--- src/rtl/bcd_pkg.sv ---
// Shared types and helpers for the sequential BCD-to-binary converter.
package bcd_pkg;

    typedef enum logic [1:0] {
        IDLE,
        CONV,
        DONE
    } state_t;

    localparam logic [3:0] BCD_DIGIT_MAX = 4'd9;

    // Accumulator width that holds every DIGITS-digit decimal value without loss.
    function automatic int bcd_acc_w(input int digits);
        int p;
        p = 1;
        for (int i = 0; i < digits; i++) begin
            p = p * 10;
        end
        return $clog2(p);
    endfunction

endpackage

--- src/rtl/bcd2bin_seq_if.sv ---
// Valid/ready input and output channels of the BCD-to-binary converter.
interface bcd2bin_seq_if #(
    parameter int N      = 8,
    parameter int DIGITS = 3
);
    logic                  in_valid;
    logic                  in_ready;
    logic [4*DIGITS-1:0]   bcd_in;
    logic                  out_valid;
    logic                  out_ready;
    logic [N-1:0]          data_out;
    logic                  ovf;
    logic                  err;

    modport master (
        output in_valid, bcd_in, out_ready,
        input  in_ready, out_valid, data_out, ovf, err
    );

    modport slave (
        input  in_valid, bcd_in, out_ready,
        output in_ready, out_valid, data_out, ovf, err
    );
endinterface

--- src/rtl/bcd_digit_mac.sv ---
// One decimal step of the conversion: acc*10 + digit, built from two shifts and adds.
module bcd_digit_mac #(
    parameter int ACC_W = 10
) (
    input  logic [ACC_W-1:0] acc_i,
    input  logic [3:0]       digit_i,
    output logic [ACC_W-1:0] acc_o
);
    assign acc_o = (acc_i << 3) + (acc_i << 1) + ACC_W'(digit_i);
endmodule

--- src/rtl/bcd2bin_seq.sv ---
// Sequential BCD-to-binary converter: one digit per clock, MSD first.
// Define BCD2BIN_SAT_EN to saturate data_out on overflow instead of wrapping.
module bcd2bin_seq
    import bcd_pkg::*;
#(
    parameter int N      = 8,
    parameter int DIGITS = 3
) (
    input logic          clk,
    input logic          rst_n,
    bcd2bin_seq_if.slave bus
);
    localparam int ACC_W = bcd_acc_w(DIGITS);
    localparam int W     = 4 * DIGITS;
    localparam int CNT_W = (DIGITS > 1) ? $clog2(DIGITS) : 1;
    localparam logic [CNT_W-1:0] CNT_LAST = CNT_W'(DIGITS - 1);

    state_t             state_q, state_d;
    logic [W-1:0]       shreg_q, shreg_d;
    logic [ACC_W-1:0]   acc_q, acc_d, acc_mac;
    logic [CNT_W-1:0]   cnt_q, cnt_d;
    logic               out_valid_q, out_valid_d;
    logic [N-1:0]       data_q, data_d, data_fmt, acc_low;
    logic               ovf_q, ovf_d, ovf_calc;
    logic               err_q, err_d, nib_err;

    bcd_digit_mac #(.ACC_W(ACC_W)) u_mac (
        .acc_i   (acc_q),
        .digit_i (shreg_q[W-1 -: 4]),
        .acc_o   (acc_mac)
    );

    generate
        if (ACC_W > N) begin : g_wide
            assign ovf_calc = |acc_mac[ACC_W-1:N];
            assign acc_low  = acc_mac[N-1:0];
        end else begin : g_narrow
            assign ovf_calc = 1'b0;
            assign acc_low  = N'(acc_mac);
        end
    endgenerate

    // An invalid digit forces a zero result whatever the overflow policy.
`ifdef BCD2BIN_SAT_EN
    assign data_fmt = err_q ? '0 : (ovf_calc ? {N{1'b1}} : acc_low);
`else
    assign data_fmt = err_q ? '0 : acc_low;
`endif

    always_comb begin
        nib_err = 1'b0;
        for (int i = 0; i < DIGITS; i++) begin
            if (bus.bcd_in[4*i +: 4] > BCD_DIGIT_MAX) nib_err = 1'b1;
        end
    end

    // NOTE: every output of this block gets a default first, so no path leaves it unassigned and no latch is inferred.
    always_comb begin
        state_d     = state_q;
        shreg_d     = shreg_q;
        acc_d       = acc_q;
        cnt_d       = cnt_q;
        out_valid_d = out_valid_q;
        data_d      = data_q;
        ovf_d       = ovf_q;
        err_d       = err_q;
        unique case (state_q)
            IDLE: begin
                if (bus.in_valid) begin
                    shreg_d = bus.bcd_in;
                    acc_d   = '0;
                    cnt_d   = '0;
                    err_d   = nib_err;
                    state_d = CONV;
                end
            end
            CONV: begin
                acc_d   = acc_mac;
                shreg_d = shreg_q << 4;
                cnt_d   = cnt_q + 1'b1;
                if (cnt_q == CNT_LAST) begin
                    state_d     = DONE;
                    out_valid_d = 1'b1;
                    data_d      = data_fmt;
                    ovf_d       = ovf_calc;
                end
            end
            DONE: begin
                if (bus.out_ready) begin
                    out_valid_d = 1'b0;
                    state_d     = IDLE;
                end
            end
            default: state_d = IDLE;
        endcase
    end

    // NOTE: the datapath registers are reset too, so an abort mid-conversion leaves no stale result visible.
    always_ff @(posedge clk or negedge rst_n) begin
        if (!rst_n) begin
            state_q     <= IDLE;
            shreg_q     <= '0;
            acc_q       <= '0;
            cnt_q       <= '0;
            out_valid_q <= 1'b0;
            data_q      <= '0;
            ovf_q       <= 1'b0;
            err_q       <= 1'b0;
        end else begin
            // NOTE: non-blocking assignments so every register samples pre-edge values.
            state_q     <= state_d;
            shreg_q     <= shreg_d;
            acc_q       <= acc_d;
            cnt_q       <= cnt_d;
            out_valid_q <= out_valid_d;
            data_q      <= data_d;
            ovf_q       <= ovf_d;
            err_q       <= err_d;
        end
    end

    assign bus.in_ready  = (state_q == IDLE);
    assign bus.out_valid = out_valid_q;
    assign bus.data_out  = data_q;
    assign bus.ovf       = ovf_q;
    assign bus.err       = err_q;

endmodule

--- src/flat_wrapper.sv ---
// flat-port wrapper written by rule: the top's interface ports become plain ports
module bcd2bin_seq_flat import bcd_pkg::*;
#(
    parameter int N      = 8,
    parameter int DIGITS = 3
)
  (clk, rst_n, bus_in_valid, bus_bcd_in, bus_out_ready, bus_in_ready, bus_out_valid, bus_data_out, bus_ovf, bus_err);
  bcd2bin_seq_if #(.N(N), .DIGITS(DIGITS)) bus_i ();
  input logic clk;
  input logic rst_n;
  input wire logic [$bits(bus_i.in_valid)-1:0] bus_in_valid;
  input wire logic [$bits(bus_i.bcd_in)-1:0] bus_bcd_in;
  input wire logic [$bits(bus_i.out_ready)-1:0] bus_out_ready;
  output wire logic [$bits(bus_i.in_ready)-1:0] bus_in_ready;
  output wire logic [$bits(bus_i.out_valid)-1:0] bus_out_valid;
  output wire logic [$bits(bus_i.data_out)-1:0] bus_data_out;
  output wire logic [$bits(bus_i.ovf)-1:0] bus_ovf;
  output wire logic [$bits(bus_i.err)-1:0] bus_err;
  assign bus_i.in_valid = bus_in_valid;
  assign bus_i.bcd_in = bus_bcd_in;
  assign bus_i.out_ready = bus_out_ready;
  assign bus_in_ready = bus_i.in_ready;
  assign bus_out_valid = bus_i.out_valid;
  assign bus_data_out = bus_i.data_out;
  assign bus_ovf = bus_i.ovf;
  assign bus_err = bus_i.err;
  bcd2bin_seq #(.N(N), .DIGITS(DIGITS)) u_core (.clk(clk), .rst_n(rst_n), .bus(bus_i));
endmodule
--- config.mk ---
export PLATFORM = ihp-sg13g2
export DESIGN_NAME = bcd2bin_seq_flat
export DESIGN_NICKNAME = d
export VERILOG_FILES = /design/src/rtl/bcd_pkg.sv /design/src/rtl/bcd2bin_seq_if.sv /design/src/rtl/bcd_digit_mac.sv /design/src/rtl/bcd2bin_seq.sv /design/src/flat_wrapper.sv
export SDC_FILE = /design/constraint.sdc
export NUM_CORES = 1
export LEC_CHECK = 0
export ABC_AREA = 1
export BUFFER_PORTS_ARGS = -buffer_cell sg13g2_buf_1
export CORE_MARGIN = 24
export CORE_UTILIZATION = 28
export DETAILED_ROUTE_END_ITERATION = 10
export PLACE_DENSITY = 0.49
export SYNTH_ARGS = -nofsm -noshare
export SYNTH_HDL_FRONTEND = slang
export SYNTH_HIERARCHICAL = 1
export SYNTH_SLANG_ARGS = --single-unit
export TNS_END_PERCENT = 5
--- constraint.sdc ---
create_clock -name clk -period 1.63 [get_ports clk]
set_input_delay 0.326 -clock clk [delete_from_list [all_inputs] [get_ports clk]]
set_output_delay 0.326 -clock clk [all_outputs]
set_load 0.02 [all_outputs]
==> results of run 1 <==
[sequential cells by signal, summed over array words and instances, names as in the netlist]
name and flops:
u_core/shreg_q 12, u_core/state_q 2, u_core/bus.out_valid 1, u_core/bus.err 1, u_core/bus.ovf 1, u_core/bus.data_out 8
u_core/cnt_q 2, u_core/acc_q 9
[cell type report]
class | count | share of cell area
Sequential cell | 36 | 0.444
Timing Repair Buffer | 41 | 0.0749
Clock buffer | 9 | 0.0329
Inverter | 25 | 0.0361
Multi-Input combinational cell | 182 | 0.407
Clock inverter | 4 | 0.00548
[final timing paths]
check | from | end | slack, ps
worst max-delay path | u_core/acc_q[0]$_DFFE_PN0P_ | u_core/bus.ovf$_DFFE_PN0P_ | 160
worst min-delay path | bus_bcd_in[0] | u_core/shreg_q[0]$_DFFE_PN0P_ | 270
worst max register to register | u_core/acc_q[0]$_DFFE_PN0P_ | u_core/bus.ovf$_DFFE_PN0P_ | 160
worst min register to register | u_core/bus.data_out[3]$_DFFE_PN0P_ | u_core/bus.data_out[3]$_DFFE_PN0P_ | 290
max in group asynchronous | rst_n | u_core/bus.data_out[0]$_DFFE_PN0P_ | 830
min in group asynchronous | rst_n | u_core/shreg_q[10]$_DFFE_PN0P_ | 490
[through the flow]
stage	total power, mW	util	instances	area (µm²)	hold slack (ps)
after detailed placement	3.33	0.308	284	3820	281
after global placement	3.33	0.308	284	3820	278
after floorplan	2.98	-	249	3600	269
final	3.70	0.320	297	3980	266
after CTS	3.76	0.320	297	3980	256
after global routing	4.02	0.320	297	3980	254
[worst min-delay path, stage by stage]
cell,delay (ps)
buf_1,50
nand2_1,40
o21ai_1,40
[power by group]
group | internal (mW) | total [mW] | switching (mW)
clock network | 0.210 | 0.418 | 0.208
logic | 0.525 | 1.38 | 0.851
registers | 1.72 | 1.90 | 0.182
total | 2.46 | 3.70 | 1.24
[layout by cell type (no fill, tap or decap)]
| master | n |
|---|---|
| nand2_1 | 90 |
| buf_1 | 41 |
| dfrbpq_1 | 36 |
| o21ai_1 | 28 |
| inv_1 | 27 |
| nand2_2 | 16 |
| xor2_1 | 12 |
| nor2_1 | 10 |
| buf_4 | 9 |
| xnor2_1 | 8 |
| nor2b_1 | 5 |
| nand2b_1 | 4 |
| nand3_1 | 3 |
| a21oi_1 | 2 |
| inv_4 | 1 |
| nor2_2 | 1 |
| inv_2 | 1 |
| nor3_1 | 1 |
| nand2b_2 | 1 |
| nor2b_2 | 1 |
[routing by layer]
metal | up-vias | routed length [µm]
Metal3 | 4 | 2840
Metal1 | 884 | -
Metal4 | 0 | 36
Metal5 | - | 0
Metal2 | 667 | 3420
==> results.sh, run 1 <==
export IMPL_vdd_ir_drop_max_mv=5.44
export IMPL_fp_dieH_um=161
export IMPL_layout_drive_gt1_share=0.101
export IMPL_tightest_slew_ps=244
export IMPL_top_level_ports=28
export IMPL_setup_viol=0
export IMPL_worst_r2r_cell_count=14
export IMPL_antenna_left=0
export IMPL_use_metal3=0.0584
export IMPL_arrival_ps=1560
export IMPL_clock_sink_count=36
export IMPL_timing_critical_path_slowest_stage_cell="dfrbpq_1"
export IMPL_post_route_setup_slack_ps=160
export IMPL_clk_pin_slew_worst_setup_hold_paths_ps=40
export IMPL_layout_area_seq_um2=1760
export IMPL_post_synth_net_total=265
export IMPL_cell_family_with_most_cp_delay="simple AND/OR/NAND/NOR gates"
export IMPL_chipWidth_um=161
export IMPL_critPathMaxStageDelay_ps=260
export IMPL_globalRoute_busiestLayer="Metal2"
export IMPL_summed_negative_setup_slack_over_all_endpoints_ps=0
export IMPL_place_hpwl_um=5070
export IMPL_syn_to_final_growth_pct=10.5
export IMPL_hold_violations=0
export IMPL_clock_tree_from_tritoncts="done"
export IMPL_critical_path_class="flop to flop"
export IMPL_combined_area_of_the_multi_input_logic_cells_um2=1620
export IMPL_period_share=0.902
export IMPL_clk_path_buf_depth=2
export IMPL_final_period_minus_worst_setup_slack_ps=1470
export IMPL_rsz0062_at_grt="no"
export IMPL_timing_critical_path_required_ps=1720
export IMPL_worst_path_stages=14
export IMPL_worstSkewPairLatency_ps=220
export IMPL_core_rowCount=29
export IMPL_power_per_cell_area_nw_per_um2=930
export IMPL_worstHoldPathCells=3
export IMPL_dr_total_vias=1555
export IMPL_place_port_buffers=27
export IMPL_core_region_area_um2=12400
export IMPL_first_global_vias=1707
export IMPL_critical_path_most_common_cell="nand2_2"
export IMPL_dieArea_um2=26000
export IMPL_synthesis_yosys_warnings=5
export IMPL_max_cap_violations=0
export IMPL_gr_usage_metal4=0
export IMPL_place_worst_setup_slack_ps=172
export IMPL_fanout_violations=0
export IMPL_grt_antenna_before_repair=0
export IMPL_worstPathMaxFanout=6
export IMPL_achievable_frequency_mhz=680
export IMPL_finalWeightedCongestion=0.485
export IMPL_cts_repair_resized=0
export IMPL_well_tap_count=0
export IMPL_initial_core_util=0.290
export IMPL_grt_first_pass_wirelength_um=10300
export IMPL_leakage_nw=536
export IMPL_detailedRoute_firstIterationViolations=78
export IMPL_fin_nets=311
export IMPL_syn_inst=249
export IMPL_grt_total_usage=0.0356
export IMPL_cts_setup_buffers=0
export IMPL_path_cells="nand2_2, o21ai_1, nor2b_2, nand2_2, nand2_2, nand2_2, nand2_2, nand2_2, nand2_2, nand2_2, nand2_2, xor2_1, nor2_1, o21ai_1"
export IMPL_firstDrtPassIters=4
export IMPL_grt_start_max_net_pins=9
export IMPL_hp_class="input port to flop"
export IMPL_routed_wire_length_um=6290
export IMPL_nFillCells=862
export IMPL_post_syn_area_um2=3600
export IMPL_post_cts_hold_buffer_count=0
export IMPL_maxSlewHeadroom=0.903
export IMPL_fin_worst_skew_ps=5.54
export IMPL_drv_slew=0
export IMPL_clk_root_buffer_cell="buf_4"
export IMPL_worst_setup_path_end_kind="flop"
export IMPL_run_status="finished, final reports clean"
export IMPL_global_route_overflow_total=0
export IMPL_avgSynthCellArea_um2=14.4
export IMPL_critical_path_buf_inv_count=0
export IMPL_htree_num_levels=3
export IMPL_globalRoutemetal2Util=0.0870
export IMPL_wire_per_inst_um=21.2
export IMPL_numCtsBuffers=9
export IMPL_drcViolationCount=0
export IMPL_vias_per_cell=5.24
export IMPL_critical_path_startpoint_type="flop"
export IMPL_insertedDiodeCount=0
Power figures use the tool's default switching activity.
==> inputs of run 2 (changes only) <==
- CORE_UTILIZATION: 28 -> 46
- PLACE_DENSITY: 0.49 -> 0.71
==> run 2 against run 1 <==
Critical path depth rose by 2. Register-to-register slack improved by 20 ps. Final cell count unchanged. Clock skew up 3.0 ps. Critical endpoint unchanged. Largest cell class unchanged.
==> results.sh, run 2 (same netlist as run 1, synthesis figures left out) <==
export IMPL_layout_commonest_cell="nand2_1"
export IMPL_metal2Wirelength_um=3220
export IMPL_sequential_share_of_power=0.515
export IMPL_hp_class="input port to flop"
export IMPL_fin_hold_ws_ps=256
export IMPL_place_port_buffers=27
export IMPL_arrival_ps=1550
export IMPL_worst_setup_path_end_kind="flop"
export IMPL_power_per_cell_area_nw_per_um2=927
export IMPL_detailedRoute_firstIterationViolations=78
export IMPL_finalWeightedCongestion=0.479
export IMPL_final_period_minus_worst_setup_slack_ps=1450
export IMPL_p_comb_frac=0.372
export IMPL_clk_pin_slew_worst_setup_hold_paths_ps=50
export IMPL_share_clk_of_total_power=0.113
export IMPL_layout_core_utilization=0.542
export IMPL_netSwitchingFraction=0.334
export IMPL_antenna_left=0
export IMPL_number_of_placed_instances_taps_included=284
export IMPL_vias_per_cell=5.33
export IMPL_tightest_slew_ps=204
export IMPL_cts_setup_buffers=0
export IMPL_achievable_frequency_mhz=690
export IMPL_vdd_ir_drop_max_mv=4.99
export IMPL_global_route_overflow_total=0
export IMPL_gr_usage_metal4=0
export IMPL_place_worst_setup_slack_ps=205
export IMPL_routed_wire_length_um=5990
export IMPL_grt_antenna_before_repair=0
export IMPL_worstSkewPairLatency_ps=230
export IMPL_grt_first_pass_wirelength_um=9750
export IMPL_fin_nets=311
export IMPL_top_level_ports=28
export IMPL_htree_num_levels=3
export IMPL_worstPathMaxFanout=6
export IMPL_rsz0062_at_grt="no"
export IMPL_numCtsBuffers=9
export IMPL_clock_sink_count=36
export IMPL_registers_top_by_ff_count="u_core/shreg_q"
export IMPL_clock_tree_from_tritoncts="done"
export IMPL_post_cts_hold_buffer_count=0
export IMPL_run_status="finished, final reports clean"
export IMPL_syn_to_final_growth_pct=10.6
export IMPL_firstDrtPassIters=4
export IMPL_drv_slew=0
export IMPL_globalRoutemetal2Util=0.118
export IMPL_total_switching_power_mw=1.23
export IMPL_maxSlewHeadroom=0.919
export IMPL_leakage_nw=224
export IMPL_layout_drive_gt1_share=0.108
export IMPL_fanout_violations=0
export IMPL_max_cap_violations=0
export IMPL_dr_total_vias=1584
export IMPL_clk_path_buf_depth=2
export IMPL_metal4WireLength_um=58
export IMPL_p_int_mw=2.46
export IMPL_hold_violations=0
export IMPL_dieArea_um2=18600
export IMPL_globalRoute_busiestLayer="Metal2"
export IMPL_place_hpwl_um=4750
export IMPL_well_tap_count=0
export IMPL_wire_per_inst_um=20.2
export IMPL_core_region_area_um2=7340
export IMPL_final_cell_mix="90 x nand2_1, 39 x buf_1, 36 x dfrbpq_1"
export IMPL_critical_path_startpoint_type="flop"
export IMPL_period_share=0.889
export IMPL_fin_worst_skew_ps=8.57
export IMPL_detailroute_wirelength_metal3_um=2700
export IMPL_grt_total_usage=0.0480
export IMPL_clk_root_buffer_cell="buf_4"
export IMPL_initial_core_util=0.490
export IMPL_first_global_vias=1645
export IMPL_cts_repair_resized=0
export IMPL_drcViolationCount=0
export IMPL_timing_critical_path_required_ps=1730
export IMPL_finish_cell_count_without_fillers=297
export IMPL_insertedDiodeCount=0
export IMPL_critical_path_class="flop to flop"
export IMPL_use_metal3=0.0782
export IMPL_setup_viol=0
export IMPL_max_reg_flops=12
export IMPL_grt_start_max_net_pins=9
export IMPL_core_rowCount=22
export IMPL_fp_dieH_um=136
export IMPL_post_route_setup_slack_ps=181
export IMPL_summed_negative_setup_slack_over_all_endpoints_ps=0
export IMPL_chipWidth_um=136
-- run 2: routing by layer --
metal,vias to the layer above,part of all wire
Metal5,-,0.0017
Metal4,2,0.0097
Metal3,11,0.45
Metal2,684,0.54
Metal1,887,-
-- run 2: power groups by stage --
stage                     sequential (mW)  combinational (mW)  clock (mW)
after floorplan                      1.93                1.04           0
after global placement               1.91                1.35           0
after detailed placement             1.91                1.38           0
after CTS                            1.90                1.39       0.426
after global routing                 1.93                1.56       0.457
final                                1.90                1.37       0.417
-- run 2: worst paths after layout --
| path | slack (ps) | to | depth (start not counted) | from |
|---|---|---|---|---|
| setup / recovery | 180 | u_core/bus.ovf$_DFFE_PN0P_ | 16 | u_core/acc_q[0]$_DFFE_PN0P_ |
| hold / removal | 260 | u_core/shreg_q[0]$_DFFE_PN0P_ | 3 | bus_bcd_in[0] |
| setup reg to reg | 180 | u_core/bus.ovf$_DFFE_PN0P_ | 16 | u_core/acc_q[0]$_DFFE_PN0P_ |
| hold reg to reg | 290 | u_core/bus.data_out[2]$_DFFE_PN0P_ | 2 | u_core/bus.data_out[2]$_DFFE_PN0P_ |
| max in group asynchronous | 860 | u_core/shreg_q[11]$_DFFE_PN0P_ | 3 | rst_n |
| min in group asynchronous | 430 | u_core/bus.data_out[4]$_DFFE_PN0P_ | 1 | rst_n |
-- run 2: critical path, stage by stage, from the launching register on --
cell and delay, ps:
dfrbpq_1 240, nand2_2 80, o21ai_1 150, nor2b_2 170, nand2_2 60, nand2_2 40
nand2_2 50, nand2_2 50, nand2_2 50, nand2_2 50, nand2_2 50, nand2_2 50
nand2_2 60, nand3_1 60, nand2_2 50, nor2_1 60, o21ai_1 60
-- run 2: layout make-up --
type | instances | area (µm²)
sequential | 36 | 1760
multi-input combinational | 182 | 1620
inverter | 25 | 143
timing repair buffer | 41 | 301
clock inverter | 4 | 21.8
fill | 435 | 3370
clock buffer | 9 | 131
-- run 2: through the flow --
step / instance area, µm² / power [mW]
global route: 3980 / 3.95
floorplan: 3600 / 2.98
CTS: 3980 / 3.72
finish: 3980 / 3.69
detailed placement: 3830 / 3.30
global placement: 3830 / 3.26
==> inputs of run 3 (changes only) <==
- ABC_AREA: 1 -> unset
- PLACE_DENSITY: 0.71 -> 0.7
==> run 3 against run 2 <==
Combinational power rose by 53%. Sequential cell count did not move. Final cell count rose by 14%. Die area rose by 14%. Non-clock buffer count rose by 33. Sequential power rose by 4%.
==> results.sh, run 3 <==
export IMPL_leakage_nw=305
export IMPL_place_hpwl_um=5800
export IMPL_layout_drive_gt1_share=0.112
export IMPL_vias_per_cell=6.17
export IMPL_grt_total_usage=0.0488
export IMPL_layout_core_utilization=0.506
export IMPL_clk_path_buf_depth=2
export IMPL_min_delay_worst_endpoint="u_core/shreg_q[5]$_DFFE_PN0P_"
export IMPL_well_tap_count=0
export IMPL_achievable_frequency_mhz=646
export IMPL_syn_inst=272
export IMPL_post_syn_area_um2=4370
export IMPL_insertedDiodeCount=0
export IMPL_detailedRoute_firstIterationViolations=91
export IMPL_clk_pin_slew_worst_setup_hold_paths_ps=40
export IMPL_place_worst_setup_slack_ps=50.4
export IMPL_max_reg_flops=12
export IMPL_timing_critical_path_required_ps=1720
export IMPL_arrival_ps=1640
export IMPL_grt_start_max_net_pins=9
export IMPL_final_period_minus_worst_setup_slack_ps=1550
export IMPL_avgSynthCellArea_um2=16.1
export IMPL_antenna_left=0
export IMPL_worst_r2r_cell_count=11
export IMPL_post_cts_hold_buffer_count=0
export IMPL_layout_commonest_cell="buf_1"
export IMPL_max_cap_violations=0
export IMPL_top_level_ports=28
export IMPL_chipWidth_um=145
export IMPL_synthesis_yosys_warnings=5
export IMPL_place_port_buffers=27
export IMPL_core_rowCount=25
export IMPL_post_synth_net_total=288
export IMPL_period_share=0.950
export IMPL_detailed_place_area_um2=4360
export IMPL_firstDrtPassIters=4
export IMPL_vdd_ir_drop_max_mv=8.14
export IMPL_critical_path_startpoint_type="flop"
export IMPL_worstSkewPairLatency_ps=220
export IMPL_hp_class="flop to flop"
export IMPL_worstHoldPathCells=2
export IMPL_clock_sink_count=36
export IMPL_numCtsBuffers=9
export IMPL_fp_dieH_um=145
export IMPL_worst_r2r_startpoint="u_core/acc_q[2]$_DFFE_PN0P_"
export IMPL_clk_root_buffer_cell="buf_4"
export IMPL_final_cell_mix="65 x buf_1, 35 x o21ai_1, 29 x dfrbpq_1"
export IMPL_run_status="finished, final reports clean"
export IMPL_grt_antenna_before_repair=0
export IMPL_dr_total_vias=2085
export IMPL_setup_viol=0
export IMPL_grt_first_pass_wirelength_um=12200
export IMPL_finalWeightedCongestion=0.511
export IMPL_report_power_total_mw=4.49
export IMPL_fin_nets=352
export IMPL_rr_endpoint="u_core/bus.ovf$_DFFE_PN0P_"
export IMPL_post_route_setup_slack_ps=81.2
export IMPL_wire_per_inst_um=22.4
export IMPL_dieArea_um2=21200
export IMPL_global_route_overflow_total=0
export IMPL_routed_wire_length_um=7560
export IMPL_tightest_slew_ps=389
export IMPL_htree_num_levels=3
export IMPL_first_global_vias=2041
export IMPL_maxSlewHeadroom=0.845
export IMPL_layout_cell_area_non_filler_um2=4660
export IMPL_drv_slew=0
export IMPL_registers_top_by_ff_count="u_core/shreg_q"
export IMPL_worst_setup_path_end_kind="flop"
export IMPL_hold_violations=0
export IMPL_clock_tree_from_tritoncts="done"
export IMPL_syn_to_final_growth_pct=6.68
export IMPL_hp_start="u_core/shreg_q[5]$_DFFE_PN0P_"
export IMPL_critical_path_class="flop to flop"
export IMPL_fanout_violations=0
export IMPL_fin_worst_skew_ps=6.94
export IMPL_power_per_cell_area_nw_per_um2=963
export IMPL_core_region_area_um2=9210
export IMPL_worstPathMaxFanout=5
export IMPL_drcViolationCount=0
export IMPL_initial_core_util=0.475
export IMPL_r2r_slack_ps=80
[run 3: worst max path at each step]
stage,start,endpoint,slack [ps],depth (start not counted)
4_1_cts,u_core/shreg_q[11]$_DFFE_PN0P_,u_core/bus.data_out[6]$_DFFE_PN0P_,30,10
6_report,u_core/acc_q[2]$_DFFE_PN0P_,u_core/bus.ovf$_DFFE_PN0P_,80,11
5_1_grt,u_core/acc_q[2]$_DFFE_PN0P_,u_core/bus.ovf$_DFFE_PN0P_,-30,11
2_1_floorplan,u_core/shreg_q[11]$_DFFE_PN0P_,u_core/bus.ovf$_DFFE_PN0P_,160,10
3_5_place_dp,u_core/shreg_q[11]$_DFFE_PN0P_,u_core/bus.data_out[6]$_DFFE_PN0P_,50,10
3_3_place_gp,u_core/shreg_q[11]$_DFFE_PN0P_,u_core/bus.data_out[6]$_DFFE_PN0P_,90,10
[run 3: area by class of cell]
cell class                 instances  area [µm²]
clock buffer                       9         131
clock inverter                     4        21.8
fill                             545        4550
inverter                          19         114
multi-input combinational        196        2050
sequential                        36        1780
timing repair buffer              74         573
[run 3: where the power goes]
group          switching, mW  internal, mW
registers              0.209          1.76
clock network          0.209         0.210
logic                   1.15         0.954
total                   1.57          2.92
[run 3: timing repair]
action,in CTS,in global routing
gates resized for setup,0,16
setup buffers,0,13
endpoints found under the setup margin,0,3
[run 3: critical path, cell delays in order, from the launching register on]
cell	delay, ps
dfrbpq_2	220
buf_2	100
buf_2	90
nor2_1	60
a221oi_1	80
a21o_1	130
a221oi_1	140
mux2_1	220
nor4_2	130
xnor2_1	120
o21ai_1	70
o21ai_1	40
[run 3: per-stage QoR]
stage | setup TNS (ps) | hold slack [ps] | cells
final | 0 | 288 | 338
after global placement | 0 | 274 | 312
after CTS | 0 | 291 | 325
after global routing | -32.4 | 309 | 338
after detailed placement | 0 | 279 | 312
after floorplan | 0 | 260 | 272
[run 3: routing by layer]
metal | up-vias | GRT usage | routed length (µm)
Metal4 | 0 | 0 | 310
Metal5 | - | 0 | 0
Metal1 | 1090 | - | -
Metal2 | 927 | 0.122 | 3990
Metal3 | 68 | 0.0782 | 3260
